--- config.mk ---
export PLATFORM = asap7
export DESIGN_NAME = bht_port_sched_flat
export DESIGN_NICKNAME = d
export VERILOG_FILES = /design/src/rtl/bht_port_sched_pkg.sv /design/src/rtl/bht_port_sched_if.sv /design/src/rtl/bht_upd_fifo.sv /design/src/rtl/bht_port_sched.sv /design/src/flat_wrapper.sv
export SDC_FILE = /design/constraint.sdc
export NUM_CORES = 1
export LEC_CHECK = 0
export ABC_AREA = 1
export BUFFER_PORTS_ARGS = -buffer_cell BUFx2_ASAP7_75t_R
export CAP_MARGIN = 15
export CORE_AREA = 1 1 10.2 10.4
export CORNER = TC
export CTS_CLUSTER_DIAMETER = 40
export DETAILED_ROUTE_END_ITERATION = 7
export DIE_AREA = 0 0 11.2 11.4
export PLACE_DENSITY = 0.84
export REMOVE_ABC_BUFFERS = 1
export SYNTH_ARGS = -nofsm -noshare
export SYNTH_HDL_FRONTEND = slang
export SYNTH_SLANG_ARGS = --single-unit
--- constraint.sdc ---
# times in ps, capacitances in fF
create_clock -name clk -period 460 [get_ports clk]
set_clock_uncertainty 15 [all_clocks]
set_input_delay 46 -clock clk [delete_from_list [all_inputs] [get_ports clk]]
set_output_delay 46 -clock clk [all_outputs]
set_load 3 [all_outputs]
--- src/rtl/bht_port_sched_pkg.sv ---
// Shared defaults and grant encoding for the branch-history-table port scheduler.
package bht_port_sched_pkg;
  localparam int DEF_ADDR_W     = 7;
  localparam int DEF_HIST_W     = 10;
  localparam int DEF_DEPTH      = 4;
  localparam int DEF_STARVE_MAX = 3;

  typedef enum logic [1:0] {
    GNT_IDLE  = 2'd0,
    GNT_LOOK  = 2'd1,
    GNT_DRAIN = 2'd2
  } grant_e;
endpackage

--- src/rtl/bht_port_sched_if.sv ---
// Lookup, update and table-port signals of the scheduler; slave = scheduler side.
interface bht_port_sched_if
  import bht_port_sched_pkg::*;
#(
  parameter int ADDR_W = DEF_ADDR_W,
  parameter int HIST_W = DEF_HIST_W,
  parameter int DEPTH  = DEF_DEPTH
) ();
  localparam int CNT_W = $clog2(DEPTH) + 1;

  logic              lk_valid;
  logic [ADDR_W-1:0] lk_addr;
  logic              lk_ready;
  logic              lk_hist_valid;
  logic [HIST_W-1:0] lk_hist;
  logic              lk_stale;
  logic              up_valid;
  logic [ADDR_W-1:0] up_addr;
  logic              up_taken;
  logic              up_ready;
  logic [ADDR_W-1:0] tab_addr;
  logic              tab_wr_en;
  logic              tab_wr_data;
  logic [HIST_W-1:0] tab_rd_data;
  logic [CNT_W-1:0]  fifo_cnt;

  modport slave (
    input  lk_valid, lk_addr, up_valid, up_addr, up_taken, tab_rd_data,
    output lk_ready, lk_hist_valid, lk_hist, lk_stale, up_ready,
           tab_addr, tab_wr_en, tab_wr_data, fifo_cnt
  );

  modport master (
    output lk_valid, lk_addr, up_valid, up_addr, up_taken, tab_rd_data,
    input  lk_ready, lk_hist_valid, lk_hist, lk_stale, up_ready,
           tab_addr, tab_wr_en, tab_wr_data, fifo_cnt
  );
endinterface

--- src/rtl/bht_upd_fifo.sv ---
// Circular buffer of pending history updates with a parallel address match
// over the occupied slots.
module bht_upd_fifo
  import bht_port_sched_pkg::*;
#(
  parameter int ADDR_W = DEF_ADDR_W,
  parameter int DEPTH  = DEF_DEPTH,
  parameter int CNT_W  = $clog2(DEPTH) + 1
) (
  input  logic              clk,
  input  logic              reset,
  input  logic              push,
  input  logic [ADDR_W-1:0] push_addr,
  input  logic              push_taken,
  input  logic              pop,
  output logic [ADDR_W-1:0] head_addr,
  output logic              head_taken,
  output logic [CNT_W-1:0]  cnt,
  input  logic [ADDR_W-1:0] match_addr,
  output logic              match
);
  localparam int PTR_W = $clog2(DEPTH);

  typedef struct packed {
    logic [ADDR_W-1:0] addr;
    logic              taken;
  } upd_t;

  upd_t             mem [DEPTH];
  logic [PTR_W-1:0] wr_ptr, rd_ptr;
  logic [DEPTH-1:0] hit;

  always_ff @(posedge clk) begin
    if (reset) begin
      wr_ptr <= '0;
      rd_ptr <= '0;
      cnt    <= '0;
    end else begin
      if (push) wr_ptr <= wr_ptr + 1'b1;
      if (pop)  rd_ptr <= rd_ptr + 1'b1;
      cnt <= cnt + CNT_W'(push) - CNT_W'(pop);
    end
  end

  always_ff @(posedge clk) begin
    if (push) mem[wr_ptr] <= '{addr: push_addr, taken: push_taken};
  end

  // A slot is live when its distance from the head is below the occupancy.
  for (genvar g = 0; g < DEPTH; g++) begin : g_match
    assign hit[g] = (CNT_W'(PTR_W'(g) - rd_ptr) < cnt) && (mem[g].addr == match_addr);
  end

  assign match      = |hit;
  assign head_addr  = mem[rd_ptr].addr;
  assign head_taken = mem[rd_ptr].taken;
endmodule

--- src/rtl/bht_port_sched.sv ---
// Arbitrates the single table address port between predict lookups and
// buffered commit updates, with starvation and full-FIFO forced drains.
module bht_port_sched
  import bht_port_sched_pkg::*;
#(
  parameter int ADDR_W     = DEF_ADDR_W,
  parameter int HIST_W     = DEF_HIST_W,
  parameter int DEPTH      = DEF_DEPTH,
  parameter int STARVE_MAX = DEF_STARVE_MAX
) (
  input  logic            clk,
  input  logic            reset,
  bht_port_sched_if.slave bus
);
  localparam int CNT_W = $clog2(DEPTH) + 1;
  localparam int ST_W  = (STARVE_MAX < 1) ? 1 : $clog2(STARVE_MAX + 1);

  grant_e            grant;
  logic [ST_W-1:0]   starve;
  logic [CNT_W-1:0]  cnt;
  logic [ADDR_W-1:0] head_addr;
  logic              head_taken;
  logic              match;
  logic              push, pop, pending, full;

  assign pending = (cnt != '0);
  assign full    = (cnt == CNT_W'(DEPTH));

  always_comb begin
    grant = GNT_IDLE;
    if (reset)                                          grant = GNT_IDLE;
    else if (full)                                      grant = GNT_DRAIN;
    else if (pending && starve == ST_W'(STARVE_MAX))    grant = GNT_DRAIN;
    else if (bus.lk_valid)                              grant = GNT_LOOK;
    else if (pending)                                   grant = GNT_DRAIN;
  end

  assign bus.up_ready = !reset && !full;
  assign push         = bus.up_valid && bus.up_ready;
  assign pop          = (grant == GNT_DRAIN);
  assign bus.lk_ready = (grant == GNT_LOOK);
  assign bus.fifo_cnt = cnt;

  always_comb begin
    bus.tab_addr    = '0;
    bus.tab_wr_en   = 1'b0;
    bus.tab_wr_data = 1'b0;
    case (grant)
      GNT_LOOK:  bus.tab_addr = bus.lk_addr;
      GNT_DRAIN: begin
        bus.tab_addr    = head_addr;
        bus.tab_wr_en   = 1'b1;
        bus.tab_wr_data = head_taken;
      end
      default: ;
    endcase
  end

  // Counts cycles a non-empty FIFO was denied the port; an empty FIFO owes nothing.
  always_ff @(posedge clk) begin
    if (reset || pop || !pending)             starve <= '0;
    else if (starve != ST_W'(STARVE_MAX))     starve <= starve + 1'b1;
  end

  always_ff @(posedge clk) begin
    if (reset) begin
      bus.lk_hist_valid <= 1'b0;
      bus.lk_hist       <= '0;
      bus.lk_stale      <= 1'b0;
    end else begin
      bus.lk_hist_valid <= (grant == GNT_LOOK);
      if (grant == GNT_LOOK) begin
        bus.lk_hist  <= bus.tab_rd_data;
        bus.lk_stale <= match;
      end
    end
  end

  bht_upd_fifo #(
    .ADDR_W (ADDR_W),
    .DEPTH  (DEPTH),
    .CNT_W  (CNT_W)
  ) u_fifo (
    .clk        (clk),
    .reset      (reset),
    .push       (push),
    .push_addr  (bus.up_addr),
    .push_taken (bus.up_taken),
    .pop        (pop),
    .head_addr  (head_addr),
    .head_taken (head_taken),
    .cnt        (cnt),
    .match_addr (bus.lk_addr),
    .match      (match)
  );
endmodule
--- src/flat_wrapper.sv ---
// flat-port wrapper written by rule: the top's interface ports become plain ports
module bht_port_sched_flat import bht_port_sched_pkg::*;
#(
  parameter int ADDR_W     = DEF_ADDR_W,
  parameter int HIST_W     = DEF_HIST_W,
  parameter int DEPTH      = DEF_DEPTH,
  parameter int STARVE_MAX = DEF_STARVE_MAX
)
  (clk, reset, bus_lk_valid, bus_lk_addr, bus_up_valid, bus_up_addr, bus_up_taken, bus_tab_rd_data, bus_lk_ready, bus_lk_hist_valid, bus_lk_hist, bus_lk_stale, bus_up_ready, bus_tab_addr, bus_tab_wr_en, bus_tab_wr_data, bus_fifo_cnt);
  bht_port_sched_if #(.ADDR_W(ADDR_W), .HIST_W(HIST_W), .DEPTH(DEPTH)) bus_i ();
  input  logic clk;
  input  logic reset;
  input wire logic [$bits(bus_i.lk_valid)-1:0] bus_lk_valid;
  input wire logic [$bits(bus_i.lk_addr)-1:0] bus_lk_addr;
  input wire logic [$bits(bus_i.up_valid)-1:0] bus_up_valid;
  input wire logic [$bits(bus_i.up_addr)-1:0] bus_up_addr;
  input wire logic [$bits(bus_i.up_taken)-1:0] bus_up_taken;
  input wire logic [$bits(bus_i.tab_rd_data)-1:0] bus_tab_rd_data;
  output wire logic [$bits(bus_i.lk_ready)-1:0] bus_lk_ready;
  output wire logic [$bits(bus_i.lk_hist_valid)-1:0] bus_lk_hist_valid;
  output wire logic [$bits(bus_i.lk_hist)-1:0] bus_lk_hist;
  output wire logic [$bits(bus_i.lk_stale)-1:0] bus_lk_stale;
  output wire logic [$bits(bus_i.up_ready)-1:0] bus_up_ready;
  output wire logic [$bits(bus_i.tab_addr)-1:0] bus_tab_addr;
  output wire logic [$bits(bus_i.tab_wr_en)-1:0] bus_tab_wr_en;
  output wire logic [$bits(bus_i.tab_wr_data)-1:0] bus_tab_wr_data;
  output wire logic [$bits(bus_i.fifo_cnt)-1:0] bus_fifo_cnt;
  assign bus_i.lk_valid = bus_lk_valid;
  assign bus_i.lk_addr = bus_lk_addr;
  assign bus_i.up_valid = bus_up_valid;
  assign bus_i.up_addr = bus_up_addr;
  assign bus_i.up_taken = bus_up_taken;
  assign bus_i.tab_rd_data = bus_tab_rd_data;
  assign bus_lk_ready = bus_i.lk_ready;
  assign bus_lk_hist_valid = bus_i.lk_hist_valid;
  assign bus_lk_hist = bus_i.lk_hist;
  assign bus_lk_stale = bus_i.lk_stale;
  assign bus_up_ready = bus_i.up_ready;
  assign bus_tab_addr = bus_i.tab_addr;
  assign bus_tab_wr_en = bus_i.tab_wr_en;
  assign bus_tab_wr_data = bus_i.tab_wr_data;
  assign bus_fifo_cnt = bus_i.fifo_cnt;
  bht_port_sched #(.ADDR_W(ADDR_W), .HIST_W(HIST_W), .DEPTH(DEPTH), .STARVE_MAX(STARVE_MAX)) u_core (.clk(clk), .reset(reset), .bus(bus_i));
endmodule
--- asap7_excerpts/config.mk ---
# Excerpt of asap7/config.mk
# A value set with ?= is a default, which the design's own settings replace.
export DONT_USE_CELLS          = *x1p*_ASAP7* *xp*_ASAP7*
export DONT_USE_CELLS          += SDF* ICG*
export IO_PLACER_H             ?= M4
export IO_PLACER_V             ?= M5
export MIN_ROUTING_LAYER       ?= M2
export MIN_CLK_ROUTING_LAYER   ?= M4
export MAX_ROUTING_LAYER       ?= M7
--- asap7_excerpts/tech.lef ---
# Excerpt of asap7/lef/asap7_tech_1x_201209.lef
LAYER M2
  TYPE ROUTING ;
  DIRECTION HORIZONTAL ;
  WIDTH 0.018 ;
  PITCH 0.045 0.036 ;
END M2
LAYER M3
  TYPE ROUTING ;
  DIRECTION VERTICAL ;
  PITCH 0.036 ;
  WIDTH 0.018 ;
END M3
LAYER M4
  TYPE ROUTING ;
  DIRECTION HORIZONTAL ;
  PITCH 0.048 ;
  WIDTH 0.024 ;
END M4
LAYER M5
  TYPE ROUTING ;
  DIRECTION VERTICAL ;
  PITCH 0.048 ;
  WIDTH 0.024 ;
END M5
LAYER M6
  TYPE ROUTING ;
  DIRECTION HORIZONTAL ;
  PITCH 0.064 ;
  WIDTH 0.032 ;
END M6
LAYER M7
  TYPE ROUTING ;
  DIRECTION VERTICAL ;
  PITCH 0.064 ;
  WIDTH 0.032 ;
  TYPE ROUTING ;
  DIRECTION VERTICAL ;
END M7
# Excerpt of asap7/lef/asap7sc7p5t_28_R_1x_220121a.lef
SITE asap7sc7p5t
  CLASS CORE ;
  SIZE 0.054 BY 0.270 ;
END asap7sc7p5t
--- asap7_excerpts/setRC.tcl ---
# Excerpt of asap7/setRC.tcl
# kohm/um and fF/um, for estimates until the routed wires are extracted.
set_layer_rc -layer M2 -resistance 4.62311E-02 -capacitance 1.84542E-01
set_layer_rc -layer M3 -resistance 3.63251E-02 -capacitance 1.53955E-01
set_layer_rc -layer M4 -resistance 2.03083E-02 -capacitance 1.89434E-01
set_layer_rc -layer M5 -resistance 1.93005E-02 -capacitance 1.71593E-01
set_layer_rc -layer M6 -resistance 1.18619E-02 -capacitance 1.76146E-01
set_layer_rc -layer M7 -resistance 1.25311E-02 -capacitance 1.47030E-01
set_wire_rc -signal -resistance 3.23151E-02 -capacitance 1.73323E-01
set_wire_rc -clock -resistance 5.13971E-02 -capacitance 1.44549E-01
--- asap7_excerpts/cells.lib ---
/* Excerpt of the cell library that the flow read, with its values unchanged. Cells: for some kinds
   of gate, the type with the most total area after synthesis of the first run. Some cells of the
   worst setup path after synthesis of the first run are included. Some of that path's arcs have
   their delay table, with only the index points near the path's slews and loads. Of an arc's
   conditions, only those that set its delay on the path are kept. Units and nominal conditions, the
   same in each file, are given once. Everything else is left out. */
/* asap7/lib/NLDM/asap7sc7p5t_AO_RVT_TT_nldm_211120.lib.gz */
library (asap7sc7p5t_AO_RVT_TT_nldm_211120) {
  delay_model : table_lookup;
  capacitive_load_unit (1,ff);
  leakage_power_unit : "1pW";
  time_unit : "1ps";
  voltage_unit : "1V";
  nom_temperature : 25;
  nom_voltage : 0.7;
  operating_conditions (PVT_0P7V_25C) {
    process : 1;
    temperature : 25;
    voltage : 0.7;
  }
  lu_table_template (delay_template_7x7_x1) {
    variable_1 : input_net_transition;
    variable_2 : total_output_net_capacitance;
  }
  cell (AO21x1_ASAP7_75t_R) {
    area : 0.08748;
    leakage_power () {
      value : 121.333;
    }
    pin (Y) {
      direction : output;
      function : "(A1 * A2) + (B)";
      max_capacitance : 46.08;
      timing () {
        related_pin : "A1";
        timing_sense : positive_unate;
        timing_type : combinational;
        cell_fall (delay_template_7x7_x1) {
          index_1 ("10, 20");
          index_2 ("1.44, 2.88, 5.76");
          values ( \
            "24.2102, 29.479, 39.152", \
            "27.4572, 32.7291, 42.4191" \
          );
        }
      }
    }
    pin (A1) {
      direction : input;
      capacitance : 0.556025;
    }
    pin (A2) {
      direction : input;
      capacitance : 0.57002;
    }
    pin (B) {
      direction : input;
      capacitance : 0.570737;
    }
  }
}
/* asap7/lib/NLDM/asap7sc7p5t_INVBUF_RVT_TT_nldm_220122.lib.gz */
library (asap7sc7p5t_INVBUF_RVT_TT_nldm_211120) {
  lu_table_template (delay_template_7x7_x1) {
    variable_1 : input_net_transition;
    variable_2 : total_output_net_capacitance;
  }
  cell (BUFx12f_ASAP7_75t_R) {
    area : 0.26244;
    pin (Y) {
      direction : output;
      function : "A";
      max_capacitance : 368.64;
      timing () {
        related_pin : "A";
        timing_sense : positive_unate;
        timing_type : combinational;
        cell_fall (delay_template_7x7_x1) {
          index_1 ("20, 40, 80");
          index_2 ("5.76, 11.52");
          values ( \
            "21.6225, 23.9807", \
            "27.5888, 30.0249", \
            "35.7581, 38.3931" \
          );
        }
      }
    }
    pin (A) {
      direction : input;
      capacitance : 2.34288;
    }
  }
  cell (INVx1_ASAP7_75t_R) {
    area : 0.04374;
    leakage_power () {
      value : 51.1588;
    }
    pin (Y) {
      direction : output;
      function : "!A";
      max_capacitance : 46.08;
      timing () {
        related_pin : "A";
        timing_sense : negative_unate;
        timing_type : combinational;
        cell_fall (delay_template_7x7_x1) {
          index_1 ("5, 10, 20, 40");
          index_2 ("0.72, 1.44");
          values ( \
            "6.00518, 8.39622", \
            "7.71302, 10.1596", \
            "10.1061, 13.3743", \
            "13.269, 17.8226" \
          );
        }
      }
    }
    pin (A) {
      direction : input;
      capacitance : 0.619928;
    }
  }
}
/* asap7/lib/NLDM/asap7sc7p5t_OA_RVT_TT_nldm_211120.lib.gz */
library (asap7sc7p5t_OA_RVT_TT_nldm_211120) {
  cell (OAI21x1_ASAP7_75t_R) {
    area : 0.11664;
    leakage_power () {
      value : 140.085;
    }
    pin (Y) {
      direction : output;
      function : "(!A1 * !A2) + (!B)";
      max_capacitance : 46.08;
    }
    pin (A1) {
      direction : input;
      capacitance : 1.1124;
    }
    pin (A2) {
      direction : input;
      capacitance : 0.952497;
    }
    pin (B) {
      direction : input;
      capacitance : 1.25069;
    }
  }
}
/* asap7/lib/NLDM/asap7sc7p5t_SEQ_RVT_TT_nldm_220123.lib */
library (asap7sc7p5t_SEQ_RVT_TT_nldm_220123) {
  lu_table_template (delay_template_7x7) {
    variable_1 : input_net_transition;
    variable_2 : total_output_net_capacitance;
  }
  cell (DFFHQNx1_ASAP7_75t_R) {
    area : 0.2916;
    leakage_power () {
      value : 229.737;
    }
    pin (QN) {
      direction : output;
      function : "IQN";
      max_capacitance : 46.08;
      timing () {
        related_pin : "CLK";
        timing_sense : non_unate;
        timing_type : rising_edge;
        cell_fall (delay_template_7x7) {
          index_1 ("5, 10");
          index_2 ("1.44, 2.88, 5.76");
          values ( \
            "50.6291, 58.9449, 71.3712", \
            "52.3665, 60.6831, 73.1098" \
          );
        }
      }
    }
    pin (CLK) {
      direction : input;
      capacitance : 0.474736;
    }
    pin (D) {
      direction : input;
      capacitance : 0.558822;
    }
    ff (IQN,IQNN) {
      clocked_on : "CLK";
      next_state : "!D";
    }
  }
}
/* asap7/lib/NLDM/asap7sc7p5t_SIMPLE_RVT_TT_nldm_211120.lib.gz */
library (asap7sc7p5t_SIMPLE_RVT_TT_nldm_211120) {
  lu_table_template (delay_template_7x7_x1) {
    variable_1 : input_net_transition;
    variable_2 : total_output_net_capacitance;
  }
  cell (FAx1_ASAP7_75t_R) {
    area : 0.20412;
    pin (CON) {
      direction : output;
      function : "(!A * !B) + (!A * !CI) + (!B * !CI)";
      max_capacitance : 46.08;
      timing () {
        related_pin : "B";
        timing_sense : negative_unate;
        timing_type : combinational;
        when : "(!A * CI)";
        cell_rise (delay_template_7x7_x1) {
          index_1 ("20, 40");
          index_2 ("1.44, 2.88, 5.76");
          values ( \
            "31.0582, 42.4856, 65.0766", \
            "37.3889, 48.8179, 71.462" \
          );
        }
      }
    }
    pin (SN) {
      direction : output;
      function : "(A * B * !CI) + (A * !B * CI) + (!A * B * CI) + (!A * !B * !CI)";
      max_capacitance : 46.08;
    }
    pin (A) {
      direction : input;
      capacitance : 1.82696;
    }
    pin (B) {
      direction : input;
      capacitance : 1.99671;
    }
    pin (CI) {
      direction : input;
      capacitance : 1.49446;
    }
  }
  cell (NAND2x1_ASAP7_75t_R) {
    area : 0.08748;
    leakage_power () {
      value : 91.2355;
    }
    pin (Y) {
      direction : output;
      function : "(!A) + (!B)";
      max_capacitance : 46.08;
    }
    pin (A) {
      direction : input;
      capacitance : 0.990183;
    }
    pin (B) {
      direction : input;
      capacitance : 0.990331;
    }
  }
  cell (NAND2x2_ASAP7_75t_R) {
    area : 0.1458;
    pin (Y) {
      direction : output;
      function : "(!A) + (!B)";
      max_capacitance : 92.16;
      timing () {
        related_pin : "B";
        timing_sense : negative_unate;
        timing_type : combinational;
        cell_rise (delay_template_7x7_x1) {
          index_1 ("10, 20");
          index_2 ("1.44, 2.88");
          values ( \
            "10.295, 13.3457", \
            "13.4508, 16.9193" \
          );
        }
      }
    }
    pin (A) {
      direction : input;
      capacitance : 1.92205;
    }
    pin (B) {
      direction : input;
      capacitance : 2.03952;
    }
  }
  cell (NOR2x1_ASAP7_75t_R) {
    area : 0.08748;
    pin (Y) {
      direction : output;
      function : "(!A * !B)";
      max_capacitance : 46.08;
      timing () {
        related_pin : "A";
        timing_sense : negative_unate;
        timing_type : combinational;
        cell_rise (delay_template_7x7_x1) {
          index_1 ("10, 20");
          index_2 ("2.88, 5.76, 11.52");
          values ( \
            "19.6124, 30.8605, 53.2708", \
            "22.4117, 33.688, 56.1423" \
          );
        }
      }
    }
    pin (A) {
      direction : input;
      capacitance : 1.00136;
    }
    pin (B) {
      direction : input;
      capacitance : 1.01718;
    }
  }
}
# Word-level counts from Yosys, hierarchy flattened
# Memory sizes are Yosys's and may differ from the RTL's. A register that Yosys moved wholly into a read port is not among the register bits.
# Cells that the tools add are included.
[totals]
regBits = 21
ramBits = 32
input_bits = 29
output_inout_bits = 26
memories = 1
[op_classes]
n_addsub = 9
magnitude_cmp = 4
eq_ne = 9
mux = 12
reduce_logical = 14
[mem_list]
columns = ["name", "words", "width", "read_ports", "rd_clocked_by_memory_dff", "write_ports", "line_no", "rtl"]
rows = [
  ["u_core.u_fifo.mem", 4, 8, 5, 1, 1, "bht_upd_fifo.sv:29", "upd_t mem [DEPTH];"],
]
[ops]
columns = ["operator", "n"]
rows = [
  ["equality test 7 bit", 4],
  ["2-to-1 mux 2 bit", 7],
  ["one-hot mux 7 bit (2 select lines)", 1],
  ["less-than comparator 3 bit", 4],
  ["logical AND 1 bit", 7],
  ["adder 2 x 1 -> 2 bit (second input constant)", 3],
  ["subtractor 1 x 2 -> 3 bit (first input constant)", 2],
  ["subtractor 2 x 2 -> 3 bit (first input constant)", 2],
  ["equality test 2 bit (second input constant)", 2],
  ["2-to-1 mux 1 bit", 4],
  ["OR reduction 4 bit", 1],
  ["adder 3 x 1 -> 3 bit", 1],
  ["equality test 3 bit (second input constant)", 1],
  ["zero test 1 bit", 3],
  ["nonzero test 3 bit", 1],
  ["subtractor 3 x 1 -> 3 bit", 1],
  ["equality test 2 x 1 -> 1 bit (second input constant)", 1],
  ["logical OR 1 bit", 2],
  ["inequality test 2 bit (second input constant)", 1],
]

# Depth between registers and ports, before layout
# Gate-level depths: netlist of the first run.
[depth]
depth_word = 9
ltp_mapped = 10

# Cells and area by module
# From an unflattened synthesis of the first run, not the netlist that was laid out.
[unflattened]
hier_cells = 380
area_unflattened_um2 = 49.149
[modules_own_cells]
columns = ["module", "instances", "cells_per_inst", "area_per_inst_um2", "seq_area_each_um2"]
rows = [
  ["bht_upd_fifo", 1, 270, 35.794, 11.956],
  ["bht_port_sched", 1, 110, 13.355, 4.082],
]

# Worst setup path after synthesis of the first run
# OpenSTA, ideal clock, no wires.
[synth_timing]
path_kind = "register to register"
startpoint = "register u_core.u_fifo.cnt[1]"
endpoint = "register u_core.u_fifo.cnt[1]"
arrival_ps = 289.2
required_time_ps = 423.9
slack_ps = 134.6
path_stages_with_launch = 10
path_buffers = 2
period_less_slack_ps = 325.4
path_cell_list = "DFFHQNx1 BUFx12f NAND2x2 INVx1 AO21x1 NOR2x1 BUFx3 NAND2x1 FAx1 NOR2x1"
[synth_via]
elab_chain_len = 8
elab_cells_between_ends = 14
classes_between = "add/sub (2); eq/ne (2); mux (5); reduce/logical (5)"
[synth_lines]
columns = ["element", "line_no", "rtl"]
rows = [
  ["start: declaration", "bht_upd_fifo.sv:18", "output logic [CNT_W-1:0] cnt,"],
  ["start signal: assignment", "bht_upd_fifo.sv:41", "cnt <= cnt + CNT_W'(push) - CNT_W'(pop);"],
  ["nonzero test 3 bit", "bht_port_sched.sv:26", "assign pending = (cnt != '0);"],
  ["2-to-1 mux 2 bit", "bht_port_sched.sv:35", "else if (pending) grant = GNT_DRAIN;"],
  ["2-to-1 mux 2 bit", "bht_port_sched.sv:34", "else if (bus.lk_valid) grant = GNT_LOOK;"],
  ["2-to-1 mux 2 bit", "bht_port_sched.sv:33", "else if (pending && starve == ST_W'(STARVE_MAX)) grant = GNT_DRAIN;"],
  ["2-to-1 mux 2 bit", "bht_port_sched.sv:32", "else if (full) grant = GNT_DRAIN;"],
  ["2-to-1 mux 2 bit", "bht_port_sched.sv:31", "if (reset) grant = GNT_IDLE;"],
  ["equality test 2 bit", "bht_port_sched.sv:40", "assign pop = (grant == GNT_DRAIN);"],
  ["subtractor 3 x 1 -> 3 bit *", "bht_upd_fifo.sv:41", ""],
]
# Mark *: on every way between the ends. The rest lies on a longest branch, timed or not.
# A chain may end at the register's enable or synchronous reset.

# Worst setup path after layout of the first run
[layout_timing]
startpoint = "register u_core.u_fifo.cnt[0]"
endpoint = "output bus_tab_addr[6]"
[layout_via]
elab_chain_len = 8
elab_cells_between_ends = 11
classes_between = "eq/ne (3); mux (6); reduce/logical (2)"
[layout_lines]
columns = ["element", "line_no", "rtl"]
rows = [
  ["nonzero test 3 bit", "bht_port_sched.sv:26", ""],
  ["2-to-1 mux 2 bit", "bht_port_sched.sv:35", ""],
  ["2-to-1 mux 2 bit", "bht_port_sched.sv:34", ""],
  ["2-to-1 mux 2 bit", "bht_port_sched.sv:33", ""],
  ["2-to-1 mux 2 bit *", "bht_port_sched.sv:32", ""],
  ["2-to-1 mux 2 bit *", "bht_port_sched.sv:31", ""],
  ["equality test 2 bit or equality test 2 x 1 -> 1 bit (tied branches)", "bht_port_sched.sv:48", "case (grant)"],
  ["one-hot mux 7 bit (2 select lines) *", "bht_port_sched.sv:48", ""],
  ["end: declaration", "flat_wrapper.sv:24", "output wire logic [$bits(bus_i.tab_addr)-1:0] bus_tab_addr;"],
]
# Marks and branches as above.

# Cells and area after synthesis of the first run, for the excerpt's cell types
[synth_cells_by_type]
columns = ["cell", "n", "total_area_um2"]
rows = [
  ["DFFHQNx1", 55, 16.038],
  ["AO21x1", 50, 4.374],
  ["OAI21x1", 36, 4.199],
  ["NAND2x1", 45, 3.937],
  ["INVx1", 81, 3.543],
  ["NAND2x2", 10, 1.458],
  ["BUFx12f", 5, 1.312],
  ["NOR2x1", 14, 1.225],
  ["FAx1", 1, 0.204],
  ["other types (17)", 106, 12.845],
  ["all cells", 403, 49.135],
]

# Cell delays on the worst setup path before layout of the first run
# OpenSTA, ideal clock, no wires.
[synth_path_start]
path_kind = "register to register"
launch_clock_arrival_ps = 0.0
[synth_arcs]
columns = ["cell", "arc", "edges", "in_slew_ps", "load_cap_fF", "arc_delay_ps"]
rows = [
  ["DFFHQNx1", "CLK->QN", "rise->fall", 0.0, 4.17, 62.8],
  ["BUFx12f", "A->Y", "fall->fall", 43.1, 8.31, 29.3],
  ["NAND2x2", "B->Y", "fall->rise", 11.4, 2.29, 12.6],
  ["INVx1", "A->Y", "rise->fall", 17.3, 1.09, 11.0],
  ["AO21x1", "A1->Y", "fall->fall", 11.8, 1.62, 25.5],
  ["NOR2x1", "A->Y", "fall->rise", 16.0, 4.08, 26.0],
  ["BUFx3", "A->Y", "rise->rise", 39.4, 8.63, 36.1],
  ["NAND2x1", "B->Y", "rise->fall", 29.7, 2.00, 17.1],
  ["FAx1", "B->CON", "fall->rise", 20.5, 1.65, 32.8],
  ["FAx1", "CON->SN", "rise->fall", 52.1, 1.01, 22.2],
  ["NOR2x1", "B->Y", "fall->rise", 35.8, 0.56, 14.0],
]
[synth_path_end]
arrival_ps = 289.2
required_time_ps = 423.9
slack_ps = 134.6

==> flow_metrics.tcl, run 1 <==
set metrics [dict create \
    setup_violations 0 \
    min_period_ps 434 \
    start_util_pct 58.6 \
    fmax_mhz 2300 \
    clockBufferDepth 2 \
    portBuffers 54 \
    drive_gt1_share_pct 32.7 \
    core_area_um2 83.8 \
    htree_levels 2 \
    clock_latency_ps 60 \
    ant_nets 0 \
    worst_pin_slew_ps 203 \
    synth-xor-area-share_pct 9.47 \
    drtIter0Drc 26 \
    whs_ps 11.2 \
    vias 3345 \
    die_height_um 11.4 \
    seq_area_um2 16.0 \
    min_path_type "in -> reg" \
    min_from "bus_up_valid" \
    cp_cell_sequence "NAND2x2 > INVx1 > AO21x1 > NOR2x1 > AND3x1 > AO21x1 > BUFx2" \
    r2r_slack_ps 82 \
    ys_types 26 \
    final_common_cell "BUFx2" \
    required_ps 399 \
    grt_pass1_wl_um 1450 \
    final_cell_mix "BUFx2 (91), INVx1 (81), DFFHQNx1 (55)" \
    layout.nets 506 \
    netlist_instances 403 \
    yosysWarnings 1 \
    synth_ff_type "DFFHQNx1" \
    viasPerCell 6.14 \
    dpl.hpwl_um 629 \
    slew_headroom_pct 36.5 \
    drv_slew 0 \
    synth.avg_cell_area_um2 0.122 \
    synthAdderAreaFrac_pct 0.415 \
    ys_seq_area_share_pct 32.6 \
    path_max_fanout 15 \
    holdPathEnd "u_core.u_fifo.wr_ptr[0]" \
    grt_max_degree 19 \
    post_drt_wl_per_cell_um 1.59 \
    drv_cap 0 \
    rr_endpoint "u_core.u_fifo.cnt[1]" \
    finalPower_mw 0.715 \
    cts_setup_buffers 0 \
    arrival_ps 373 \
    r2r_cells 8 \
    cts.reportedPaths.clkPinSlew_ps 50 \
    final.setup.tns_ps 0 \
    die_width_um 11.2 \
    syn_area_um2 49.1 \
    first_global_vias 3266 \
    route.detailed.drc 0 \
    synth_compound_area_share_pct 25.2 \
    start_kind "flop" \
    die_area_um2 128 \
    rows 34 \
    path_class "reg -> out" \
    period_share_pct 94.3 \
    gp_congestion 0.545 \
    antenna_cells 0 \
    grt_overflow_total 0 \
    track_usage_pct 8.55 \
    ir_drop_mv 4.62 \
    clkSinkCount 55 \
    syn2layout_area_growth_pct 13.3 \
    cpMostUsedCell "AO21x1" \
    ctsResizeCount 0 \
    leakage_nw 45.9 \
    async_flop_share_pct 0 \
    hold_depth 4 \
    io_pins 55 \
    multi_input_area_um2 26.3 \
    fillerInstances 442 \
    cellPowerDensity_nw_per_um2 12800 \
    outcome "complete, no violations" \
    synth_comb_area_leader "compound AO/OA/AOI/OAI gates" \
    cts_buffers 5 \
    first_pass_iters 3 \
    cts_root_buf "BUFx2" \
    yosys.area_share.simple_pct 18.5 \
    rr_startpoint "u_core.u_fifo.cnt[0]" \
    ys_seq_elements 55 \
    critPathCaptureType "primary output" \
    crit_slowest_cell "DFFHQNx1" \
    rsz0062_at_grt "no" \
    finalHoldViolCount 0 \
    max_stage_delay_ps 84 \
    wl_um 864 \
    tritoncts "done" \
]
## per-layer routing
layer | routed length, µm | share of wire [%] | GRT usage [%]
M2 | 331 | 38 | 19.1
M3 | 431 | 50 | 18.0
M4 | 83 | 9.6 | 2.60
M5 | 17 | 2.0 | 1.62
M6 | 0 | 0 | 0
M7 | 0 | 0 | 0
## area by class of cell
cell class              count  share of cell area, %
inverters                  82                   6.47
repair buffers             90                   11.9
multi-input cells         242                   47.3
flip-flops and latches     55                   28.8
clock buffers               8                   1.94
well taps                  68                   3.56
## state kept, by name, summed over array words and instances (netlist names), named ones only
signal	flops
u_core.u_fifo.rd_ptr	2
u_core.bus.lk_hist	10
u_core.u_fifo.wr_ptr	2
u_core.u_fifo.mem	32
u_core.starve	2
u_core.u_fifo.cnt	3
u_core.bus.lk_hist_valid	1
u_core.bus.lk_stale	1
## timing repair
item                                    CTS  global route
hold endpoints to repair                 44             1
hold buffers                             30             1
endpoints found under the setup margin    0             0
## through the flow
| step | utilization [%] | setup WS [ps] | cell area, µm² | cells |
|---|---|---|---|---|
| detailed placement | 62.5 | 87.5 | 52.3 | 506 |
| floorplan | - | 87.0 | 46.0 | 379 |
| global route | 66.4 | 15.5 | 55.7 | 545 |
| global placement | 62.5 | 93.4 | 52.3 | 506 |
| CTS | 66.4 | 31.1 | 55.6 | 544 |
| finish | 66.4 | 26.1 | 55.7 | 545 |
## kinds of logic (layout without fill, tap and decap cells)
group	count (synthesis)	count (layout)
xor+xnor	29	29
compound gates	120	120
fa+ha+maj	1	1
simple gates	92	92
flops	55	55
buf+inv	106	180
## power breakdown
| group | total, mW | switching (mW) | internal, mW |
|---|---|---|---|
| Clock | 0.0893 | 0.0454 | 0.0439 |
| Sequential | 0.259 | 0.0384 | 0.221 |
| Combinational | 0.367 | 0.191 | 0.176 |
## how the worst max path moves through the flow
stage                                    endpoint                 start  depth (start not counted)
after global routing              bus_tab_addr[6]  u_core.u_fifo.cnt[0]                          7
final                             bus_tab_addr[6]  u_core.u_fifo.cnt[0]                          7
after floorplan              u_core.u_fifo.cnt[1]  u_core.u_fifo.cnt[1]                          8
after CTS                         bus_tab_addr[6]  u_core.u_fifo.cnt[0]                          7
after detailed placement     u_core.u_fifo.cnt[1]  u_core.u_fifo.cnt[0]                          8
after global placement    u_core.u_fifo.mem[3][6]                 reset                          7
## cell usage after synthesis, types with 2 or more instances
cell      number  area, µm²
BUFx6f         6      0.875
NOR2x1        14       1.22
BUFx2         11      0.802
DFFHQNx1      55       16.0
AND3x1        10      0.875
AO21x1        50       4.37
AOI21x1       14       1.63
OA21x2        16       1.63
OAI22x1        2      0.292
AND4x1         2      0.204
INVx1         81       3.54
BUFx3          2      0.175
NAND2x1       45       3.94
XNOR2x2       11       1.76
NAND3x1        4      0.642
OR3x1          4      0.350
BUFx12f        5       1.31
NAND2x2       10       1.46
OAI21x1       36       4.20
XOR2x2        18       2.89
NOR3x1         2      0.321
## critical path, delay by kind of cell (launching register included)
family                 cells  cell delay, ps
AOI/OAI and AO/OA          2              48
buffers and inverters      2              40
DFF                        1              84
and+or+nand+nor            3             134
Note: power is estimated with default switching activity, not from simulation.
==> inputs of run 2 (changes only) <==
- ABC_AREA: 1 -> 0
- CORE_AREA: 1 1 10.2 10.4 -> 1 1 9.8 10
- CTS_CLUSTER_DIAMETER: 40 -> 25
- DIE_AREA: 0 0 11.2 11.4 -> 0 0 10.8 11
==> run 2 against run 1 <==
Net effect:
- largest cell class unchanged
- worst hold slack worse by 7.8 ps
- synthesized cell count down 15%
- global-route usage up 0.98 points
- wire length up 3.9%
- critical path type unchanged
==> flow_metrics.tcl, run 2 <==
set metrics [dict create \
    outcome "complete, no violations" \
    die_height_um 11 \
    route.detailed.drc 0 \
    grt_pass1_wl_um 1420 \
    grt_overflow_total 0 \
    fmax_mhz 2340 \
    cp_cell_sequence "AOI211x1 > OR3x1 > OR2x2 > INVx3 > AO21x1 > BUFx2" \
    leakage_nw 43.3 \
    fillerInstances 398 \
    period_share_pct 92.9 \
    dpl.hpwl_um 647 \
    rr_startpoint "u_core.u_fifo.cnt[1]" \
    drv_slew 0 \
    synth_commonest_cells "DFFHQNx1 (55), INVx1 (38), XOR2x2 (29), OA211x2 (28)" \
    start_kind "flop" \
    worst_pin_slew_ps 155 \
    crit_slowest_cell "DFFHQNx2" \
    cts_buffers 5 \
    die_width_um 10.8 \
    clock_latency_ps 61 \
    portBuffers 54 \
    io_pins 55 \
    p_comb_share_pct 46.6 \
    first_pass_iters 3 \
    start_util_pct 57.6 \
    netlist_instances 342 \
    synth_ff_type "DFFHQNx1" \
    largest-register "u_core.u_fifo.mem" \
    async_flop_share_pct 0 \
    clkSinkCount 55 \
    min_path_type "in -> reg" \
    worstSetupStartpoint "u_core.u_fifo.cnt[1]" \
    arrival_ps 366 \
    setup_violations 0 \
    synth.avg_cell_area_um2 0.131 \
    design_area_um2 50.5 \
    finalHoldViolCount 0 \
    ys_seq_elements 55 \
    syn2layout_area_growth_pct 12.6 \
    endpoint "bus_tab_addr[4]" \
    placed_area_um2 48.7 \
    pre_cts_ws_ps 70.9 \
    antenna_cells 0 \
    rows 33 \
    synth_top_area_share_pct 35.7 \
    grt_max_degree 33 \
    final_core_util_pct 64.8 \
    path_max_fanout 19 \
    path_class "reg -> out" \
    cp.depth 6 \
    ys_types 33 \
    r2r_cells 8 \
    drive_gt1_share_pct 47.6 \
    yosysWarnings 1 \
    cellPowerDensity_nw_per_um2 13200 \
    gp_congestion 0.563 \
    largest_reg_flops 32 \
    drtIter0Drc 91 \
    cts_setup_buffers 0 \
    power_frac_seq_pct 40.5 \
    first_global_vias 3008 \
    ir_drop_mv 3.27 \
    layout.nets 426 \
    largest_registers "u_core.u_fifo.mem x32, u_core.bus.lk_hist x10, u_core.u_fifo.cnt x3" \
    die_area_um2 119 \
    intPower_mw 0.436 \
    core_area_um2 77.9 \
    final_common_cell "BUFx2" \
    final.setup.tns_ps 0 \
    fin_ws_ps 32.6 \
    vias 3214 \
    slew_headroom_pct 51.5 \
    ant_nets 0 \
    yosysMostFrequentCell "DFFHQNx1" \
    ys_seq_area_share_pct 35.7 \
    syn_area_um2 44.9 \
    swShare_pct 34.7 \
    min_period_ps 427 \
    tritoncts "done" \
    required_ps 399 \
    critPathCaptureType "primary output" \
    htree_levels 2 \
    max_stage_delay_ps 94 \
    clockBufferDepth 2 \
    rsz0062_at_grt "no" \
    final_cell_mix "BUFx2 (70), DFFHQNx1 (54), INVx1 (38)" \
    cts_root_buf "BUFx2" \
    switchingPower_mw 0.231 \
    drv_cap 0 \
    clkPwrFrac_pct 12.9 \
    cp_top_family "simple AND/OR/NAND/NOR gates" \
    netlist_top_cells_area "DFFHQNx1 (36%), XOR2x2 (10%), OA211x2 (7.3%)" \
    post_drt_wl_per_cell_um 1.94 \
    r2r_slack_ps 83 \
    crit_buf_inv 2 \
    viasPerCell 6.94 \
    wl_um 898 \
    cts.reportedPaths.clkPinSlew_ps 51 \
    synth_area_leader_cell "DFFHQNx1" \
    track_usage_pct 9.53 \
    rr_endpoint "u_core.u_fifo.cnt[2]" \
]
## run 2: changes by cell type in the layout (fill, tap and decap cells not counted), moves of 7 or more
cell	previous run	this run
XOR2x2	18	29
NAND2x1	45	21
OA211x2	1	28
NAND2x2	10	1
BUFx2	91	70
INVx1	81	38
AO21x2	0	20
OR3x1	4	11
AO21x1	50	23
AOI21x1	14	1
AND4x1	2	23
OAI21x1	36	2
## run 2: area by class of cell
type / instances / area (µm²) / area share (%)
multi-input cells: 224 / 24.5 / 48.6
flip-flops and latches: 55 / 16.1 / 31.8
repair buffers: 70 / 5.18 / 10.2
well taps: 66 / 1.92 / 3.81
inverters: 40 / 1.81 / 3.58
clock buffers: 8 / 1.04 / 2.05
## run 2: power by group through the flow
stage	logic, mW	registers [mW]	clock network [mW]
after floorplan	0.255	0.273	0
after global placement	0.305	0.275	0
after detailed placement	0.308	0.277	0
after CTS	0.312	0.270	0.0866
after global routing	0.325	0.274	0.0903
final	0.311	0.270	0.0859
## run 2: cells by family after synthesis
group	Yosys count	share of synthesized area, %
buffers and inverters	63	9.61
xor gates and xnor gates	35	12.5
adders and majority gates	2	0.747
DFF	55	35.7
and+or+nand+nor	95	19.5
AOI/OAI and AO/OA	92	21.9
## run 2: per-stage QoR
step,power (mW),cells,hold WS (ps)
2_1_floorplan,0.528,319,28.4
3_3_place_gp,0.581,444,52.7
3_5_place_dp,0.586,444,53.6
4_1_cts,0.668,463,3.41
5_1_grt,0.689,463,0.0850
6_report,0.667,463,3.38
## run 2: repair_timing
action | CTS | global route
hold endpoints to repair | 19 | 0
endpoints found under the setup margin | 0 | 7
hold buffers | 11 | 0
resized for setup | 0 | 1
## run 2: worst min path at each step
stage                                 start                      end  slack [ps]  depth (start not counted)
floorplan                             reset     u_core.u_fifo.cnt[1]          28                          1
global placement    u_core.u_fifo.mem[2][0]  u_core.u_fifo.mem[2][0]          53                          2
detailed placement         u_core.starve[0]         u_core.starve[0]          54                          1
CTS                            bus_up_taken  u_core.u_fifo.mem[0][0]           3                          3
global route                 bus_up_addr[0]  u_core.u_fifo.mem[1][1]        0.09                          3
finish                         bus_up_taken  u_core.u_fifo.mem[0][0]           3                          3
## run 2: worst register-to-register path: cells and delay by family, from the launching register on
kind	cells	stage delay, ps
compound gates	1	54
xor+xnor	3	112
fa+ha+maj	1	29
flops	1	98
simple gates	3	65
## run 2: per-layer routing
metal  up-vias  track usage, %  wire (µm)
M1        1263               -          -
M2        1735            21.1        326
M3         193            20.4        454
M4          23            2.87        104
M5           0            1.64         13
M6           0               0          0
M7           -               0          0
==> inputs of run 3 (changes only) <==
- BUFFER_PORTS_ARGS: -buffer_cell BUFx2_ASAP7_75t_R -> not set
- CAP_MARGIN: 15 -> 20
- DONT_BUFFER_PORTS: not set -> 1
- PLACE_DENSITY: 0.84 -> 0.76
==> run 3 against run 2 <==
Net effect:
- via count decreased by 5.6%
- combinational power down 3%
- wire length decreased by 4.6%
- critical endpoint is now bus_tab_addr[0]
==> flow_metrics.tcl, run 3 (same netlist as run 2, synthesis figures left out) <==
set metrics [dict create \
    core_area_um2 77.9 \
    swShare_pct 35.7 \
    drive_gt1_share_pct 41.9 \
    first_global_vias 2850 \
    arrival_ps 378 \
    switchingPower_mw 0.224 \
    min_period_ps 439 \
    placed_area_um2 44.7 \
    cellPowerDensity_nw_per_um2 13200 \
    cts_buffers 5 \
    die_height_um 11 \
    final_core_util_pct 60.8 \
    fmax_mhz 2280 \
    clockBufferDepth 2 \
    rr_startpoint "u_core.u_fifo.cnt[1]" \
    largest-register "u_core.u_fifo.mem" \
    worstSetupStartpoint "u_core.u_fifo.cnt[1]" \
    rsz0062_at_grt "no" \
    syn2layout_area_growth_pct 5.52 \
    first_pass_iters 4 \
    grt_pass1_wl_um 1360 \
    final_cell_mix "DFFHQNx1 (55), INVx1 (38), BUFx2 (35)" \
    cts_root_buf "BUFx2" \
    dp.cells 390 \
    min_path_type "in -> reg" \
    dpl.hpwl_um 605 \
    whs_ps 1.66 \
    route.detailed.drc 0 \
    portBuffers 0 \
    clkSinkCount 55 \
    grt_max_degree 33 \
    drtIter0Drc 60 \
    largest_reg_flops 32 \
    path_max_fanout 19 \
    htree_levels 2 \
    largest_registers "u_core.u_fifo.mem x32, u_core.bus.lk_hist x10, u_core.u_fifo.cnt x3" \
    clkPwrFrac_pct 9.2 \
    slew_headroom_pct 54.4 \
    cts.reportedPaths.clkPinSlew_ps 49 \
    tritoncts "done" \
    start_util_pct 57.6 \
    post_drt_wl_per_cell_um 2.01 \
    final_common_cell "DFFHQNx1" \
    fin_ws_ps 21.2 \
    wl_m4_um 111 \
    power_frac_seq_pct 42.9 \
    clock_latency_ps 60 \
    gp_congestion 0.548 \
    worst_pin_slew_ps 146 \
    finalHoldViolCount 0 \
    finalPower_mw 0.627 \
    viasPerCell 7.12 \
    drv_cap 0 \
    track_usage_pct 8.94 \
    cts_setup_buffers 0 \
    period_share_pct 95.4 \
    intPower_mw 0.403 \
    start_kind "flop" \
    pre_cts_ws_ps 77.4 \
    rows 33 \
    die_width_um 10.8 \
    critPathCaptureType "primary output" \
    holdPathEnd "u_core.bus.lk_hist[4]" \
    required_ps 399 \
    design_area_um2 47.4 \
    leakage_nw 39.3 \
    hold_depth 2 \
    min_from "bus_tab_rd_data[4]" \
    antenna_cells 0 \
    outcome "complete, no violations" \
    wl_m2_um 314 \
    final_cells 426 \
    final.setup.tns_ps 0 \
    dr_wl_m3_um 402 \
    layout.nets 390 \
    r2r_cells 7 \
    wl_um 857 \
    r2r_slack_ps 60 \
    ir_drop_mv 2.70 \
    ant_nets 0 \
    p_comb_share_pct 48.0 \
    ctsResizeCount 0 \
    drv_slew 0 \
    grt_overflow_total 0 \
    path_class "reg -> out" \
    io_pins 55 \
    vias 3034 \
    die_area_um2 119 \
    setup_violations 0 \
    rr_endpoint "u_core.u_fifo.mem[1][5]" \
]
==> run 3: cell count changes in the layout (fill, tap and decap cells not counted) <==
cell and delta:
BUFx24 -1, INVx3 +1, DFFHQNx2 -1, BUFx4f -2, BUFx2 -35, DFFHQNx1 +1
==> run 3: critical path, stage by stage (launching register included) <==
cell and delay, ps:
DFFHQNx1 107, AOI211x1 37, OR3x1 59, OR2x2 42
INVx3 30, AO21x1 38
==> run 3: routing by layer <==
metal / share of wire (%) / vias to the layer above / global-route usage, %
M1: - / 1191 / -
M3: 47 / 190 / 17.6
M5: 3.3 / 0 / 2.31
M6: 0 / 0 / 0
M4: 13 / 29 / 3.05
M7: 0 / - / 0
M2: 37 / 1624 / 20.7
==> run 3: worst max path at each step <==
stage	to	cells after the start
finish	bus_tab_addr[0]	5
CTS	bus_tab_addr[3]	5
global route	bus_tab_addr[6]	5
floorplan	u_core.u_fifo.cnt[2]	8
detailed placement	u_core.u_fifo.cnt[2]	9
global placement	u_core.u_fifo.cnt[2]	9
==> run 3: area by class of cell <==
type	count	area (µm²)
Clock buffer	6	0.437
Timing Repair Buffer	34	2.55
Inverter	40	1.81
Fill cell	424	30.6
Clock inverter	1	0.0729
Sequential cell	55	16.0
Multi-Input combinational cell	224	24.5
Tap cell	66	1.92
==> run 3: repair_timing <==
| action | CTS | global route |
|---|---|---|
| hold endpoints to repair | 35 | 0 |
| hold buffers | 29 | 0 |
| setup endpoints to repair | 0 | 0 |
==> run 3: power groups by stage <==
| stage | Clock (mW) | Combinational (mW) | Sequential, mW |
|---|---|---|---|
| finish | 0.0575 | 0.301 | 0.269 |
| global route | 0.0613 | 0.315 | 0.272 |
| CTS | 0.0574 | 0.301 | 0.269 |
| detailed placement | 0 | 0.284 | 0.276 |
| global placement | 0 | 0.282 | 0.275 |
| floorplan | 0 | 0.255 | 0.273 |
